--- config.mk ---
export PLATFORM = ihp-sg13g2
export DESIGN_NAME = layer_mac_sched_flat
export DESIGN_NICKNAME = d
export VERILOG_FILES = /design/src/rtl/layer_mac_sched_if.sv /design/src/rtl/layer_mac_sched.sv /design/src/flat_wrapper.sv
export SDC_FILE = /design/constraint.sdc
export NUM_CORES = 2
export LEC_CHECK = 0
export ABC_AREA = 1
export BUFFER_PORTS_ARGS = -buffer_cell sg13g2_buf_1
export CAP_MARGIN = 10
export CORE_MARGIN = 20
export CORE_UTILIZATION = 35
export DETAILED_ROUTE_END_ITERATION = 7
export GPL_TIMING_DRIVEN = 0
export HOLD_SLACK_MARGIN = 0.1
export MAX_ROUTING_LAYER = Metal4
export SLEW_MARGIN = 20
export SYNTH_ARGS = -nofsm -noshare
export SYNTH_HDL_FRONTEND = slang
export SYNTH_SLANG_ARGS = --single-unit
--- constraint.sdc ---
create_clock -name clk -period 6.1 [get_ports clk]
set_clock_uncertainty 0.1 [all_clocks]
set_input_delay 1.22 -clock clk [delete_from_list [all_inputs] [get_ports clk]]
set_output_delay 1.22 -clock clk [all_outputs]
set_load 0.01 [all_outputs]
--- src/rtl/layer_mac_sched_if.sv ---
// Stream, ROM and result signals of the layer MAC scheduler, bundled for port use.
// master = surrounding environment, slave = scheduler.
interface layer_mac_sched_if #(
    parameter int N_IN = 15,
    parameter int DW   = 24,
    parameter int WAW  = 9,
    parameter int BAW  = 5
);
    logic                 in_valid;
    logic                 in_ready;
    logic [N_IN*DW-1:0]   in_data;
    logic [WAW-1:0]       w_addr;
    logic [DW-1:0]        w_data;
    logic [BAW-1:0]       b_addr;
    logic [DW-1:0]        b_data;
    logic                 out_valid;
    logic                 out_ready;
    logic [DW-1:0]        out_data;
    logic [BAW-1:0]       out_idx;
    logic                 layer_done;

    modport master (
        output in_valid, in_data, w_data, b_data, out_ready,
        input  in_ready, w_addr, b_addr, out_valid, out_data, out_idx, layer_done
    );

    modport slave (
        input  in_valid, in_data, w_data, b_data, out_ready,
        output in_ready, w_addr, b_addr, out_valid, out_data, out_idx, layer_done
    );
endinterface

--- src/rtl/layer_mac_sched.sv ---
// Time-multiplexed fully-connected layer: one shared MAC, neurons evaluated in turn.
// Optional LAYER_MAC_BUSY_CNT_EN adds a saturating busy_cycles counter.
//
// state | meaning
// IDLE  | waiting for an input vector (in_ready=1)
// MAC   | N_IN+1 cycles: issue weight reads, accumulate bias + w*a
// EMIT  | activated result held on out_* until accepted
module layer_mac_sched #(
    parameter int N_IN  = 15,
    parameter int N_OUT = 32,
    parameter int DW    = 24,
    parameter int WAW   = 9,
    parameter int BAW   = 5
) (
    input  logic              clk,
    input  logic              reset,
    layer_mac_sched_if.slave  bus
`ifdef LAYER_MAC_BUSY_CNT_EN
    ,
    output logic [31:0]       busy_cycles
`endif
);
    localparam int CW = $clog2(N_IN + 1);
    localparam int AW = (N_IN > 1) ? $clog2(N_IN) : 1;

    typedef enum logic [1:0] {IDLE, MAC, EMIT} state_t;

    state_t          state_q, state_d;
    logic [CW-1:0]   c_q, c_d;
    logic [BAW-1:0]  o_q, o_d;
    logic [DW-1:0]   acc_q, acc_d;
    logic [7:0]      act_q, act_d;
    logic            out_valid_q, out_valid_d;
    logic            layer_done_q, layer_done_d;
    logic            in_ready_q, in_ready_d;
    logic [WAW-1:0]  w_addr_q, w_addr_d;
    logic [BAW-1:0]  b_addr_q, b_addr_d;
    logic            latch;
    logic [DW-1:0]   vec_q [N_IN];
    logic [AW-1:0]   a_idx;
    logic [DW-1:0]   a_sel;
    logic [DW-1:0]   prod;

    function automatic logic [7:0] activate(input logic [DW-1:0] a);
        if (a[DW-1])
            return 8'd0;
        else if (a > DW'(4096))
            return 8'hFF;
        else
            return a[12:5];
    endfunction

    // Weight arriving in MAC cycle c belongs to activation c-1.
    always_comb begin
        a_idx = (c_q == '0) ? '0 : AW'(c_q - CW'(1));
        a_sel = vec_q[a_idx];
        prod  = bus.w_data * a_sel;
    end

    always_comb begin
        state_d      = state_q;
        c_d          = c_q;
        o_d          = o_q;
        acc_d        = acc_q;
        act_d        = act_q;
        out_valid_d  = out_valid_q;
        layer_done_d = 1'b0;
        in_ready_d   = 1'b0;
        w_addr_d     = w_addr_q;
        b_addr_d     = b_addr_q;
        latch        = 1'b0;

        case (state_q)
            IDLE: begin
                in_ready_d = 1'b1;
                if (bus.in_valid && in_ready_q) begin
                    latch      = 1'b1;
                    in_ready_d = 1'b0;
                    o_d        = '0;
                    c_d        = '0;
                    w_addr_d   = '0;
                    b_addr_d   = '0;
                    state_d    = MAC;
                end
            end
            MAC: begin
                c_d = c_q + CW'(1);
                if (c_q < CW'(N_IN - 1))
                    w_addr_d = w_addr_q + WAW'(1);
                if (c_q == CW'(1))
                    acc_d = bus.b_data + prod;
                else if (c_q >= CW'(2))
                    acc_d = acc_q + prod;
                if (c_q == CW'(N_IN)) begin
                    c_d         = '0;
                    act_d       = activate(acc_d);
                    out_valid_d = 1'b1;
                    state_d     = EMIT;
                end
            end
            EMIT: begin
                if (bus.out_ready) begin
                    out_valid_d = 1'b0;
                    if (o_q == BAW'(N_OUT - 1)) begin
                        layer_done_d = 1'b1;
                        state_d      = IDLE;
                    end else begin
                        // Weights are laid out neuron-major, so the next neuron
                        // starts right after the last address issued.
                        o_d      = o_q + BAW'(1);
                        w_addr_d = w_addr_q + WAW'(1);
                        b_addr_d = o_q + BAW'(1);
                        c_d      = '0;
                        state_d  = MAC;
                    end
                end
            end
            default: state_d = IDLE;
        endcase
    end

    always_ff @(posedge clk or negedge reset) begin
        if (!reset) begin
            state_q      <= IDLE;
            c_q          <= '0;
            o_q          <= '0;
            acc_q        <= '0;
            act_q        <= '0;
            out_valid_q  <= 1'b0;
            layer_done_q <= 1'b0;
            in_ready_q   <= 1'b0;
            w_addr_q     <= '0;
            b_addr_q     <= '0;
            for (int k = 0; k < N_IN; k++)
                vec_q[k] <= '0;
        end else begin
            state_q      <= state_d;
            c_q          <= c_d;
            o_q          <= o_d;
            acc_q        <= acc_d;
            act_q        <= act_d;
            out_valid_q  <= out_valid_d;
            layer_done_q <= layer_done_d;
            in_ready_q   <= in_ready_d;
            w_addr_q     <= w_addr_d;
            b_addr_q     <= b_addr_d;
            if (latch) begin
                for (int k = 0; k < N_IN; k++)
                    vec_q[k] <= bus.in_data[k*DW +: DW];
            end
        end
    end

`ifdef LAYER_MAC_BUSY_CNT_EN
    always_ff @(posedge clk or negedge reset) begin
        if (!reset)
            busy_cycles <= '0;
        else if (state_q != IDLE && busy_cycles != '1)
            busy_cycles <= busy_cycles + 32'd1;
    end
`endif

    assign bus.in_ready   = in_ready_q;
    assign bus.out_valid  = out_valid_q;
    assign bus.out_data   = {{(DW-8){1'b0}}, act_q};
    assign bus.out_idx    = o_q;
    assign bus.layer_done = layer_done_q;
    assign bus.w_addr     = w_addr_q;
    assign bus.b_addr     = b_addr_q;
endmodule

--- src/flat_wrapper.sv ---
// flat-port wrapper written by rule: the top's interface ports become plain ports
module layer_mac_sched_flat 
#(
    parameter int N_IN  = 15,
    parameter int N_OUT = 32,
    parameter int DW    = 24,
    parameter int WAW   = 9,
    parameter int BAW   = 5
)
  (clk, reset, bus_in_valid, bus_in_data, bus_w_data, bus_b_data, bus_out_ready, bus_in_ready, bus_w_addr, bus_b_addr, bus_out_valid, bus_out_data, bus_out_idx, bus_layer_done);
  layer_mac_sched_if #(.N_IN(N_IN), .DW(DW), .WAW(WAW), .BAW(BAW)) bus_i ();
  input  logic clk;
  input  logic reset;
  input wire logic [$bits(bus_i.in_valid)-1:0] bus_in_valid;
  input wire logic [$bits(bus_i.in_data)-1:0] bus_in_data;
  input wire logic [$bits(bus_i.w_data)-1:0] bus_w_data;
  input wire logic [$bits(bus_i.b_data)-1:0] bus_b_data;
  input wire logic [$bits(bus_i.out_ready)-1:0] bus_out_ready;
  output wire logic [$bits(bus_i.in_ready)-1:0] bus_in_ready;
  output wire logic [$bits(bus_i.w_addr)-1:0] bus_w_addr;
  output wire logic [$bits(bus_i.b_addr)-1:0] bus_b_addr;
  output wire logic [$bits(bus_i.out_valid)-1:0] bus_out_valid;
  output wire logic [$bits(bus_i.out_data)-1:0] bus_out_data;
  output wire logic [$bits(bus_i.out_idx)-1:0] bus_out_idx;
  output wire logic [$bits(bus_i.layer_done)-1:0] bus_layer_done;
  assign bus_i.in_valid = bus_in_valid;
  assign bus_i.in_data = bus_in_data;
  assign bus_i.w_data = bus_w_data;
  assign bus_i.b_data = bus_b_data;
  assign bus_i.out_ready = bus_out_ready;
  assign bus_in_ready = bus_i.in_ready;
  assign bus_w_addr = bus_i.w_addr;
  assign bus_b_addr = bus_i.b_addr;
  assign bus_out_valid = bus_i.out_valid;
  assign bus_out_data = bus_i.out_data;
  assign bus_out_idx = bus_i.out_idx;
  assign bus_layer_done = bus_i.layer_done;
  layer_mac_sched #(.N_IN(N_IN), .N_OUT(N_OUT), .DW(DW), .WAW(WAW), .BAW(BAW)) u_core (.clk(clk), .reset(reset), .bus(bus_i));
endmodule
--- ihp-sg13g2_excerpts/config.mk ---
# Excerpt of ihp-sg13g2/config.mk
# A value set with ?= is a default, which the design's own settings replace.
export DONT_USE_CELLS += \
sg13g2_lgcp_1 \
sg13g2_sighold \
sg13g2_slgcp_1 \
sg13g2_dfrbp_2
export IO_PLACER_V ?= Metal2
export IO_PLACER_H ?= Metal3
export CORE_MARGIN ?= 17.5
export PLACE_DENSITY ?= 0.65
export MIN_ROUTING_LAYER    ?= Metal2
export MAX_ROUTING_LAYER    ?= Metal5
--- ihp-sg13g2_excerpts/tech.lef ---
# Excerpt of ihp-sg13g2/lef/sg13g2_tech.lef
LAYER Metal1
  TYPE ROUTING ;
  DIRECTION HORIZONTAL ;
  PITCH 0.42 ;
  WIDTH 0.16 ;
END Metal1
LAYER Metal2
  TYPE ROUTING ;
  DIRECTION VERTICAL ;
  PITCH 0.48 ;
  WIDTH 0.20 ;
END Metal2
LAYER Metal3
  TYPE ROUTING ;
  DIRECTION HORIZONTAL ;
  PITCH 0.42 ;
  WIDTH 0.20 ;
END Metal3
LAYER Metal4
  TYPE ROUTING ;
  DIRECTION VERTICAL ;
  PITCH 0.48 ;
  WIDTH 0.20 ;
END Metal4
LAYER Metal5
  TYPE ROUTING ;
  DIRECTION HORIZONTAL ;
  PITCH 0.42 ;
  WIDTH 0.20 ;
END Metal5
# Excerpt of ihp-sg13g2/lef/sg13g2_stdcell.lef
SITE CoreSite
  CLASS CORE ;
  SIZE 0.48 BY 3.78 ;
END CoreSite
--- ihp-sg13g2_excerpts/setRC.tcl ---
# Excerpt of ihp-sg13g2/setRC.tcl
# Resistance in kohm and capacitance in pF, per um of wire. Final timing uses extracted values instead.
set_layer_rc -layer Metal2 -resistance 2.53519E-03 -capacitance 1.69121E-04
set_layer_rc -layer Metal3 -resistance 1.54329E-03 -capacitance 1.82832E-04
set_layer_rc -layer Metal4 -resistance 6.31424E-04 -capacitance 1.66454E-04
set_layer_rc -layer Metal5 -resistance 6.84051E-04 -capacitance 8.57431E-05
set_wire_rc -signal -resistance 2.07259E-03 -capacitance 1.73072E-04
set_wire_rc -clock -resistance 2.48603E-03 -capacitance 1.44812E-04
--- ihp-sg13g2_excerpts/cells.lib ---
/* Excerpt of the cell library that the flow read, with its values unchanged. It holds, for a
   selection of cell families, the type with the most instances after synthesis. It also covers part
   of the worst setup path after synthesis. Delay tables are given for some arcs of that path.
   Everything else is left out. */
/* ihp-sg13g2/lib/sg13g2_stdcell_typ_1p20V_25C.lib */
library (sg13g2_stdcell_typ_1p20V_25C) {
  delay_model : table_lookup;
  capacitive_load_unit (1,pf);
  leakage_power_unit : "1pW";
  time_unit : "1ns";
  voltage_unit : "1V";
  nom_temperature : 25;
  nom_voltage : 1.2;
  operating_conditions (sg13g2_stdcell_typ_1p20V_25C) {
    process : 1;
    temperature : 25;
    voltage : 1.2;
  }
  lu_table_template (TIMING_DELAY_7x7ds1) {
    variable_1 : input_net_transition;
    variable_2 : total_output_net_capacitance;
  }
  cell (sg13g2_buf_4) {
    area : 14.5152;
    pin (X) {
      direction : "output";
      function : "A";
      timing () {
        related_pin : "A";
        timing_sense : positive_unate;
        timing_type : combinational;
        cell_fall (TIMING_DELAY_7x7ds1) {
          index_1 ("0.0186, 0.0966, 0.174, 0.3294, 0.6408, 1.263, 2.5074");
          index_2 ("0.001, 0.0936, 0.156, 0.2592, 0.432, 0.72, 1.2");
          values ( \
            "0.0624446, 0.126646, 0.162059, 0.219971, 0.3164, 0.47678, 0.744084", \
            "0.0998451, 0.165055, 0.200625, 0.258456, 0.354944, 0.515315, 0.782426", \
            "0.124525, 0.191821, 0.227359, 0.285247, 0.381483, 0.541902, 0.809068", \
            "0.159644, 0.231784, 0.267445, 0.325087, 0.421314, 0.581694, 0.848629", \
            "0.206049, 0.287523, 0.324136, 0.381138, 0.476863, 0.636349, 0.903047", \
            "0.260422, 0.356317, 0.393672, 0.451581, 0.546171, 0.704788, 0.970741", \
            "0.316414, 0.433542, 0.476436, 0.536923, 0.632485, 0.792146, 1.05667" \
          );
        }
      }
    }
    pin (A) {
      direction : "input";
      capacitance : 0.00370215;
      rise_capacitance : 0.0038592;
      fall_capacitance : 0.00354511;
    }
  }
  cell (sg13g2_dfrbpq_1) {
    area : 48.9888;
    cell_leakage_power : 510.516;
    pin (Q) {
      direction : "output";
      function : "IQ";
    }
    pin (CLK) {
      direction : "input";
      capacitance : 0.00276968;
      rise_capacitance : 0.00296935;
      fall_capacitance : 0.00253673;
    }
    pin (D) {
      direction : "input";
      capacitance : 0.00141962;
      rise_capacitance : 0.00140953;
      fall_capacitance : 0.00142972;
    }
    pin (RESET_B) {
      direction : "input";
      capacitance : 0.00508666;
      rise_capacitance : 0.00509659;
      fall_capacitance : 0.00507838;
    }
    ff (IQ,IQN) {
      clear : "RESET_B'";
      clocked_on : "CLK";
      next_state : "D";
    }
  }
  cell (sg13g2_inv_1) {
    area : 5.4432;
    cell_leakage_power : 63.0032;
    pin (Y) {
      direction : "output";
      function : "!(A)";
    }
    pin (A) {
      direction : "input";
      capacitance : 0.00286745;
      rise_capacitance : 0.0029192;
      fall_capacitance : 0.00281571;
    }
  }
  cell (sg13g2_nand2_1) {
    area : 7.2576;
    cell_leakage_power : 81.2456;
    pin (Y) {
      direction : "output";
      function : "!(A*B)";
    }
    pin (A) {
      direction : "input";
      capacitance : 0.00288593;
      rise_capacitance : 0.00292764;
      fall_capacitance : 0.00284422;
    }
    pin (B) {
      direction : "input";
      capacitance : 0.00297812;
      rise_capacitance : 0.00309603;
      fall_capacitance : 0.0028602;
    }
  }
  cell (sg13g2_nor2_1) {
    area : 7.2576;
    cell_leakage_power : 82.9235;
    pin (Y) {
      direction : "output";
      function : "!(A+B)";
    }
    pin (A) {
      direction : "input";
      capacitance : 0.00304068;
      rise_capacitance : 0.00301218;
      fall_capacitance : 0.00306918;
    }
    pin (B) {
      direction : "input";
      capacitance : 0.00291906;
      rise_capacitance : 0.00299277;
      fall_capacitance : 0.00284534;
    }
  }
  cell (sg13g2_nor2_2) {
    area : 10.8864;
    pin (Y) {
      direction : "output";
      function : "!(A+B)";
      timing () {
        related_pin : "B";
        timing_sense : negative_unate;
        timing_type : combinational;
        cell_fall (TIMING_DELAY_7x7ds1) {
          index_1 ("0.0186, 0.0966, 0.174, 0.3294, 0.6408, 1.263, 2.5074");
          index_2 ("0.001, 0.0234, 0.039, 0.0648, 0.108, 0.18, 0.3");
          values ( \
            "0.0197571, 0.0476104, 0.0650549, 0.0937577, 0.141823, 0.221673, 0.354802", \
            "0.0386333, 0.0870498, 0.10944, 0.141944, 0.191559, 0.271936, 0.405015", \
            "0.0485818, 0.112864, 0.141504, 0.180362, 0.23623, 0.320312, 0.454285", \
            "0.060578, 0.150354, 0.188545, 0.239802, 0.308881, 0.40617, 0.549165", \
            "0.0757694, 0.202549, 0.257308, 0.327136, 0.420615, 0.5438, 0.714947", \
            "0.0931214, 0.270547, 0.349765, 0.451501, 0.580804, 0.751288, 0.973879", \
            "0.108972, 0.352664, 0.46555, 0.612956, 0.803258, 1.04346, 1.35258" \
          );
        }
      }
    }
    pin (A) {
      direction : "input";
      capacitance : 0.00580332;
      rise_capacitance : 0.0057576;
      fall_capacitance : 0.00584904;
    }
    pin (B) {
      direction : "input";
      capacitance : 0.00560432;
      rise_capacitance : 0.00575112;
      fall_capacitance : 0.00545751;
    }
  }
  cell (sg13g2_o21ai_1) {
    area : 9.072;
    cell_leakage_power : 126.64;
    pin (Y) {
      direction : "output";
      function : "!((A1+A2)*B1)";
    }
    pin (A1) {
      direction : "input";
      capacitance : 0.00337155;
      rise_capacitance : 0.00346418;
      fall_capacitance : 0.00327892;
    }
    pin (A2) {
      direction : "input";
      capacitance : 0.0033406;
      rise_capacitance : 0.00352754;
      fall_capacitance : 0.00315366;
    }
    pin (B1) {
      direction : "input";
      capacitance : 0.00320963;
      rise_capacitance : 0.00329962;
      fall_capacitance : 0.00311964;
    }
  }
}
; After elaboration in Yosys (flattened, before gate mapping)
; Cells that the tools add are included.
[op_classes]
add_sub_neg = 6
n_mul = 1
n_lt_le_gt_ge = 4
eq_ne = 10
n_mux = 38
bitwise_logic = 1
reduce_logical = 12
[op_table]
columns = op, count
row1 = $mux 24, 5
row2 = $bmux 24 s4, 1
row3 = $add 24x24->24, 2
row4 = $mux 9, 4
row5 = $pmux 9 s3, 1
row6 = $gt 24x13->1 const B, 1
row7 = $mul 24x24->24, 1
row8 = $mux 4, 5
row9 = $mux 8, 2
row10 = $mux 5, 3
row11 = $pmux 4 s3, 1
row12 = $mux 1, 10
row13 = $pmux 5 s2, 1
row14 = $add 9x1->9 const B, 1
row15 = $reduce_and 4->1, 2
row16 = $mux 2, 3
row17 = $ne 2x1->1 const B, 3
row18 = $pmux 2 s3, 1
row19 = $reduce_and 3->1, 2
row20 = $add 5x1->5 const B, 1
row21 = $eq 5x5->1 const B, 1
row22 = $ge 5x5->1 const B, 1
row23 = $not 4->5, 1
row24 = $reduce_and 5->1, 1
row25 = other kinds (16), 18
[totals]
ff_bits = 415
input_bits = 412
out_inout_bits = 46
wordCells = 96

; Logic depth before layout (Yosys ltp)
[logic_depth]
ltp_word = 14
ltp_mapped = 67
ltp_nobuf = 61

; Worst setup path before layout
; OpenSTA, ideal clock, no wires.
[synth_path]
path_kind = in2reg
from = in bus_w_data[1]
to = reg u_core.act_q[1]
setup_time_ns = 0.120
arrival_ns = 4.745
t_required_ns = 5.880
slack_ns = 1.135
cell_stages = 40
path_cell_list = buf_2 -> buf_2 -> buf_1 -> nand2_1 -> xnor2_1 -> xnor2_1 -> xnor2_1 -> a21o_1 -> nand2b_1 -> buf_4 -> nand3_1 -> buf_4 -> nand3_1 -> nor2b_2 -> xnor2_1 -> xnor2_1 -> xor2_1 -> xnor2_1 -> (+4 left out) -> xnor2_1 -> nor2_1 -> nor2b_1 -> nand2_2 -> nand3_1 -> nand2_2 -> nand3_1 -> nand2_2 -> nand2_2 -> nor2_2 -> nor2_2 -> nand2_1 -> nand3_1 -> nor2_2 -> buf_8 -> nand4_1 -> nand3_1 -> nand2_1
[synth_between]
elab_chain_cells = 8
[synth_rtl]
columns = element, line
row1 = "start, declared", flat_wrapper.sv:16  ; input wire logic [$bits(bus_i.w_data)-1:0] bus_w_data;
row2 = $mul 24x24->24 (*), layer_mac_sched.sv:57  ; prod = bus.w_data * a_sel;
row3 = $add 24x24->24, layer_mac_sched.sv:93  ; acc_d = acc_q + prod;
row4 = $mux 24, layer_mac_sched.sv:92  ; else if (c_q >= CW'(2))
row5 = $mux 24 (*), layer_mac_sched.sv:90  ; if (c_q == CW'(1))
row6 = $mux 24 (*), layer_mac_sched.sv:73  ; case (state_q)
row7 = $gt 24x13->1, layer_mac_sched.sv:47  ; else if (a > DW'(4096))
row8 = $mux 8, layer_mac_sched.sv:47
row9 = $mux 8 (*), layer_mac_sched.sv:45  ; if (a[DW-1])
row10 = "end signal, assigned", layer_mac_sched.sv:141  ; act_q <= act_d;
row11 = "end, declared", layer_mac_sched.sv:32  ; logic [7:0] act_q, act_d;
; Mark *: on every way between the ends. The rest lies on a longest branch, timed or not. The select of a mux whose other input is x is not followed.
; A chain may end at the register's enable or synchronous reset.

; Final worst setup path
[layout_path]
from = reg u_core.c_q[1]
to = reg u_core.acc_q[23]
[layout_between]
elab_chain_cells = 11
[layout_rtl]
columns = element, line
row1 = "start, declared", layer_mac_sched.sv:29  ; logic [CW-1:0] c_q, c_d;
row2 = "start signal, assigned", layer_mac_sched.sv:125  ; c_q <= '0;
row3 = "start signal, assigned", layer_mac_sched.sv:138  ; c_q <= c_d;
row4 = $sub 4x1->4 / $logic_not 4->1 (equally long branches), layer_mac_sched.sv:55  ; a_idx = (c_q == '0) ? '0 : AW'(c_q - CW'(1));
row5 = $mux 4, layer_mac_sched.sv:55
row6 = $not 4->5 (not written as such), layer_mac_sched.sv:56  ; a_sel = vec_q[a_idx];
row7 = $bmux 24 s4, layer_mac_sched.sv:56
row8 = $mux 24 (not written as such) (2 in a row), layer_mac_sched.sv:56
row9 = $mul 24x24->24, layer_mac_sched.sv:57
row10 = $add 24x24->24, layer_mac_sched.sv:93
row11 = $mux 24, layer_mac_sched.sv:92
row12 = $mux 24 (*), layer_mac_sched.sv:90
row13 = $mux 24 (*), layer_mac_sched.sv:73
row14 = "end signal, assigned", layer_mac_sched.sv:127  ; acc_q <= '0;
row15 = "end signal, assigned", layer_mac_sched.sv:140  ; acc_q <= acc_d;
row16 = "end, declared", layer_mac_sched.sv:31  ; logic [DW-1:0] acc_q, acc_d;
; Marks and branches as above.

; Cells and area after synthesis, for the excerpt's cell types
[synth_cell_usage]
columns = cell, count, total_area_um2
row1 = nand2_1, 784, 5690.0
row2 = dfrbpq_1, 415, 20330.4
row3 = inv_1, 381, 2073.9
row4 = o21ai_1, 316, 2866.8
row5 = nor2_1, 303, 2199.1
row6 = buf_4, 36, 522.5
row7 = nor2_2, 19, 206.8
row8 = types not in the excerpt (30), 2195, 27057.7
row9 = all cells, 4449, 60947.1

; Worst setup path after synthesis, arc by arc
; OpenSTA, ideal clock, no wires.
[synth_launch]
path_kind = in2reg
input_arrival_ns = 1.2200
[synth_arcs]
columns = cell, arc, edges, input_slew_ns, load_cap_pF, cell_delay_ns
row1 = buf_2, A->X, rise->rise, 0.0000, 0.0177, 0.0726
row2 = buf_2, A->X, rise->rise, 0.0467, 0.0359, 0.1233
row3 = buf_1, A->X, rise->rise, 0.0832, 0.0308, 0.1641
row4 = nand2_1, B->Y, rise->fall, 0.1337, 0.0110, 0.1172
row5 = xnor2_1, B->Y, fall->fall, 0.0847, 0.0051, 0.1160
row6 = xnor2_1, B->Y, fall->fall, 0.0555, 0.0073, 0.1131
row7 = xnor2_1, B->Y, fall->fall, 0.0679, 0.0078, 0.1203
row8 = a21o_1, A1->X, fall->fall, 0.0711, 0.0051, 0.1239
row9 = nand2b_1, B->Y, fall->rise, 0.0341, 0.0039, 0.0400
row10 = buf_4, A->X, rise->rise, 0.0332, 0.0177, 0.0923
row11 = nand3_1, B->Y, rise->fall, 0.0356, 0.0036, 0.0746
row12 = buf_4, A->X, fall->fall, 0.0581, 0.0149, 0.0910
row13 = (+16 left out), --, --, --, --, --
row14 = nand3_1, B->Y, rise->fall, 0.0411, 0.0110, 0.1223
row15 = nand2_2, A->Y, fall->rise, 0.1206, 0.0086, 0.0580
row16 = nand2_2, A->Y, rise->fall, 0.0464, 0.0083, 0.0524
row17 = nor2_2, B->Y, fall->rise, 0.0418, 0.0058, 0.0525
row18 = nor2_2, B->Y, rise->fall, 0.0461, 0.0028, 0.0293
row19 = nand2_1, A->Y, fall->rise, 0.0226, 0.0031, 0.0299
row20 = nand3_1, C->Y, rise->fall, 0.0290, 0.0083, 0.1050
row21 = nor2_2, B->Y, fall->rise, 0.0939, 0.0087, 0.0788
row22 = buf_8, A->X, rise->rise, 0.0661, 0.0249, 0.0883
row23 = nand4_1, B->Y, rise->fall, 0.0280, 0.0029, 0.0895
row24 = nand3_1, B->Y, fall->rise, 0.0842, 0.0029, 0.0593
row25 = nand2_1, A->Y, rise->fall, 0.0421, 0.0014, 0.0389
[synth_path_end]
arrival_ns = 4.7448
t_required_ns = 5.8801
slack_ns = 1.1353

==> results.txt <==
- Run status: finished with violations
* Failing checks: negative setup slack
- The design received a total of 0 well taps at floorplan.
- Setup repair after global routing could not meet its margin everywhere.
- Entering global routing, the biggest net connects 9 pins.
- Placed inst area: 66,000 um^2
- Reg2Reg Launch Point: u_core.c_q[1]
* Final Routed Wirelength: 187,000 um
- For this run, design rule violations remaining after detail routing come to 0.
* Worst-path maximum fanout: 8
- Post-Synthesis Cells: 4,449
- The max-fanout violation count came to 0.
* Fill cell count: 10,700
- Based on the critical path, the design can be clocked at up to around 160 MHz.
- Clock tree synthesis inserted a total of 61 buffers.
- Signal routing reaches up to Metal4.
- Final Hold Fails: 0
* Initial antenna violation count: 4
- Metal4 WL: 9560 um
* Die Width: 457 um
* Setup-failing EPs final: 9
* Die height: 457 um
- Setup Total Neg Slack: -896 ps
- CTS root buffer: sg13g2_buf_16
- Once the floorplan was initialized, standard cells occupied 35.5% of the core.
- Data required time at the worst endpoint: between 6000 and 7000 ps
- The top cell types in the final layout, fill and taps aside, are sg13g2_buf_1, sg13g2_nand2_1, sg13g2_nand3_1.
- In this run the tool buffered the top-level ports with roughly 430 buffer cells.
- Core region area: 172,000 um^2
- After the last flow step, the layout net total stands at 5,918.
- The largest individual stage delay along the critical path comes from the cell sg13g2_dfrbpq_2.
- In this design, the stage delay of the slowest critical-path cell is 240 ps.
* Setup crit start: u_core.c_q[1]
- The number of placed instances, taps included, is about 5,000.
* Metal2 Routed Length: slightly above 90,000 um
- The clock net in this run drives a total of 415 sinks.
* Aggregate global-route resource usage: 15.3%
- Routed len/inst: roughly 34 um
* Critical path arrival: about 6300 ps
- Number of global-route vias before repair: 33,100
- Rel. slew slack: between 70% and 80%
- 458 I/O pins were placed.
- Path depth of the worst reg2reg path: 57
* Type of origin of the critical path: flip-flop
- The congestion estimate from routability-driven global placement came to roughly 0.77.
* Number of pins exceeding their max-slew limit in the final report: 0
* Most frequent standard cell in the layout excluding fill and tap cells: sg13g2_buf_1
- Smallest setup slack after layout: -132 ps
- Each instance of the synthesized netlist takes up on average 13.7 um^2.
- The post-route netlist has around 11% of its cells at a drive strength greater than 1.
- The detailed router placed roughly 34,000 vias in this run.
- Dividing the detail-routed via count by the number of cells gives 6.12.
- CP endpoint kind: flip-flop
- Post-synth design cell area: between 60,000 and 70,000 um^2
* Post-route cell area: 73,300 um^2
- Number of distinct library cells after synthesis: 37
- Worst-margin pin slew: approximately 620 ps
- The first detailed-routing pass took 5 iterations.
- The die covers 209,000 um^2.
* Clock latency on the worst-skew pair: 310 ps
- The critical path ends at u_core.acc_q[23].
* Top cell by count, worst path: sg13g2_buf_8
* Antenna Nets Post-Route: 0
* Worst reg2reg setup slack: -130 ps
- The tool flagged a number of max-cap violations equal to 0.
- Yosys warnings: 1
- The worst setup path is of the flip-flop to flip-flop kind.
- Buffers inserted to repair hold after CTS numbered 0.
- Once layout is complete, the cells apart from fillers number 5,512.
- First-pass GRT wire length: between 200,000 and 300,000 um
- Fin crit period: 6230 ps
* Total grt overflow: 0
- After synthesis the netlist holds a flip-flop and latch count of 415.
- Worst R2R End: u_core.acc_q[23]
- The area growth from synthesis to layout is 20.2%.
- Cells fill 42.6% of the core in the end.
- In the finished design, the share of the clock period the worst path needs comes to 102%.
- In this run, the number of DRC markers left after iteration 0 of detailed routing was 2,007.
- Deepest clock path buffer count: 3
* Length of routed Metal3 wiring: around 84,000 um
* Number of levels the H-tree was split into: 3
- TritonCTS built the clock tree.
- Hold WC Path Type: flip-flop to flip-flop
- After clock tree synthesis, the clock-pin slew on the worst setup and hold paths is ~30 ps.
- Std-Cell Rows: around 110
- Sequential elements use 33.4% of the synthesized area.
* Estimated wirelength of the detail-placed design: 153,000 um
-- how the worst min path moves through the flow --
stage                       from           endpoint  slack, ps  depth (start not counted)
4_1_cts          u_core.act_q[6]    u_core.act_q[6]        190                          2
6_report         u_core.act_q[5]    u_core.act_q[5]        190                          2
2_1_floorplan  u_core.vec_q[113]  u_core.vec_q[113]        180                          2
3_3_place_gp     u_core.act_q[4]    u_core.act_q[4]        180                          2
3_5_place_dp     u_core.act_q[6]    u_core.act_q[6]        180                          2
5_1_grt        u_core.vec_q[314]  u_core.vec_q[314]        210                          2
-- Yosys cell counts --
cell type	n	share of area, %
sg13g2_a21o_1	38	0.79
sg13g2_a21oi_1	252	3.8
sg13g2_a21oi_2	12	0.29
sg13g2_a221oi_1	3	0.071
sg13g2_a22oi_1	11	0.20
sg13g2_and2_1	42	0.63
sg13g2_buf_1	105	1.3
sg13g2_buf_16	26	1.9
sg13g2_buf_2	27	0.40
sg13g2_buf_4	36	0.86
sg13g2_buf_8	58	2.2
sg13g2_dfrbpq_1	415	33
sg13g2_inv_1	381	3.4
sg13g2_inv_16	1	0.057
sg13g2_inv_2	12	0.14
sg13g2_inv_4	6	0.11
sg13g2_inv_8	2	0.060
sg13g2_mux2_1	274	8.2
sg13g2_nand2_1	784	9.3
sg13g2_nand2_2	119	2.1
sg13g2_nand2b_1	212	3.2
sg13g2_nand2b_2	4	0.095
sg13g2_nand3_1	427	6.4
sg13g2_nand3b_1	21	0.44
sg13g2_nand4_1	18	0.32
sg13g2_nor2_1	303	3.6
sg13g2_nor2_2	19	0.34
sg13g2_nor2b_1	55	0.82
sg13g2_nor2b_2	9	0.19
sg13g2_nor3_1	5	0.074
sg13g2_nor3_2	1	0.027
sg13g2_nor4_1	1	0.018
sg13g2_o21ai_1	316	4.7
sg13g2_or2_1	11	0.16
sg13g2_tielo	1	0.012
sg13g2_xnor2_1	222	5.3
sg13g2_xor2_1	220	5.2
-- critical path, delay by kind of cell (launching register included) --
family	cells	cell delay [ps]
and+or+nand+nor	15	1160
AOI/OAI and AO/OA	6	450
buffers and inverters	23	1960
DFF	1	240
xor gates and xnor gates	13	2170
-- per-layer routing --
| layer | up-vias | track usage [%] |
|---|---|---|
| Metal4 | 0 | 0.445 |
| Metal3 | 1152 | 18.2 |
| Metal5 | - | - |
| Metal1 | 16800 | - |
| Metal2 | 15800 | 26.6 |
-- sequential cells by signal, indices dropped and copies added (netlist names) --
register               count
u_core.bus.in_ready        1
u_core.vec_q             360
u_core.bus.w_addr          9
u_core.bus.out_idx         5
u_core.c_q                 4
u_core.bus.layer_done      1
u_core.acc_q              24
u_core.state_q             2
u_core.act_q               8
u_core.bus.out_valid       1
-- timing repair --
action,CTS,global route
setup endpoints to repair,24,14
pin swaps,122,174
hold endpoints to repair,0,0
setup buffers,229,90
resized for setup,245,92
-- metrics by stage --
step | hold WS (ps) | worst slack, ps
5_1_grt | 207 | -570
6_report | 188 | -132
4_1_cts | 191 | 2.33
3_5_place_dp | 184 | -2900
2_1_floorplan | 179 | 1140
3_3_place_gp | 183 | -5610
-- cells by family (layout without fill, tap and decap cells) --
family	count (synthesis)	in the layout	synth area share [%]
other	1	19	0.0119
AND/OR/NAND/NOR	2031	2031	27.7
XOR/XNOR	442	442	10.5
flip-flops	415	415	33.4
multiplexers	274	274	8.16
AO/OA/AOI/OAI	632	632	9.80
buffers and inverters	654	1699	10.5
-- layout make-up --
| type | instances | area, um^2 | area share [%] |
|---|---|---|---|
| Antenna cell | 3 | 16.3 | 0.0223 |
| Buffer | 246 | 4180 | 5.71 |
| Clock buffer | 65 | 2950 | 4.03 |
| Clock inverter | 1 | 5.44 | 0.00743 |
| Inverter | 402 | 2320 | 3.16 |
| Multi-Input combinational cell | 3379 | 34600 | 47.3 |
| Sequential cell | 415 | 20300 | 27.8 |
| Tie cell | 16 | 116 | 0.159 |
| Timing Repair Buffer | 985 | 8720 | 11.9 |
Power is not shown: default switching activity piles up to over one toggle a cycle in this logic, so the estimate is an artifact.
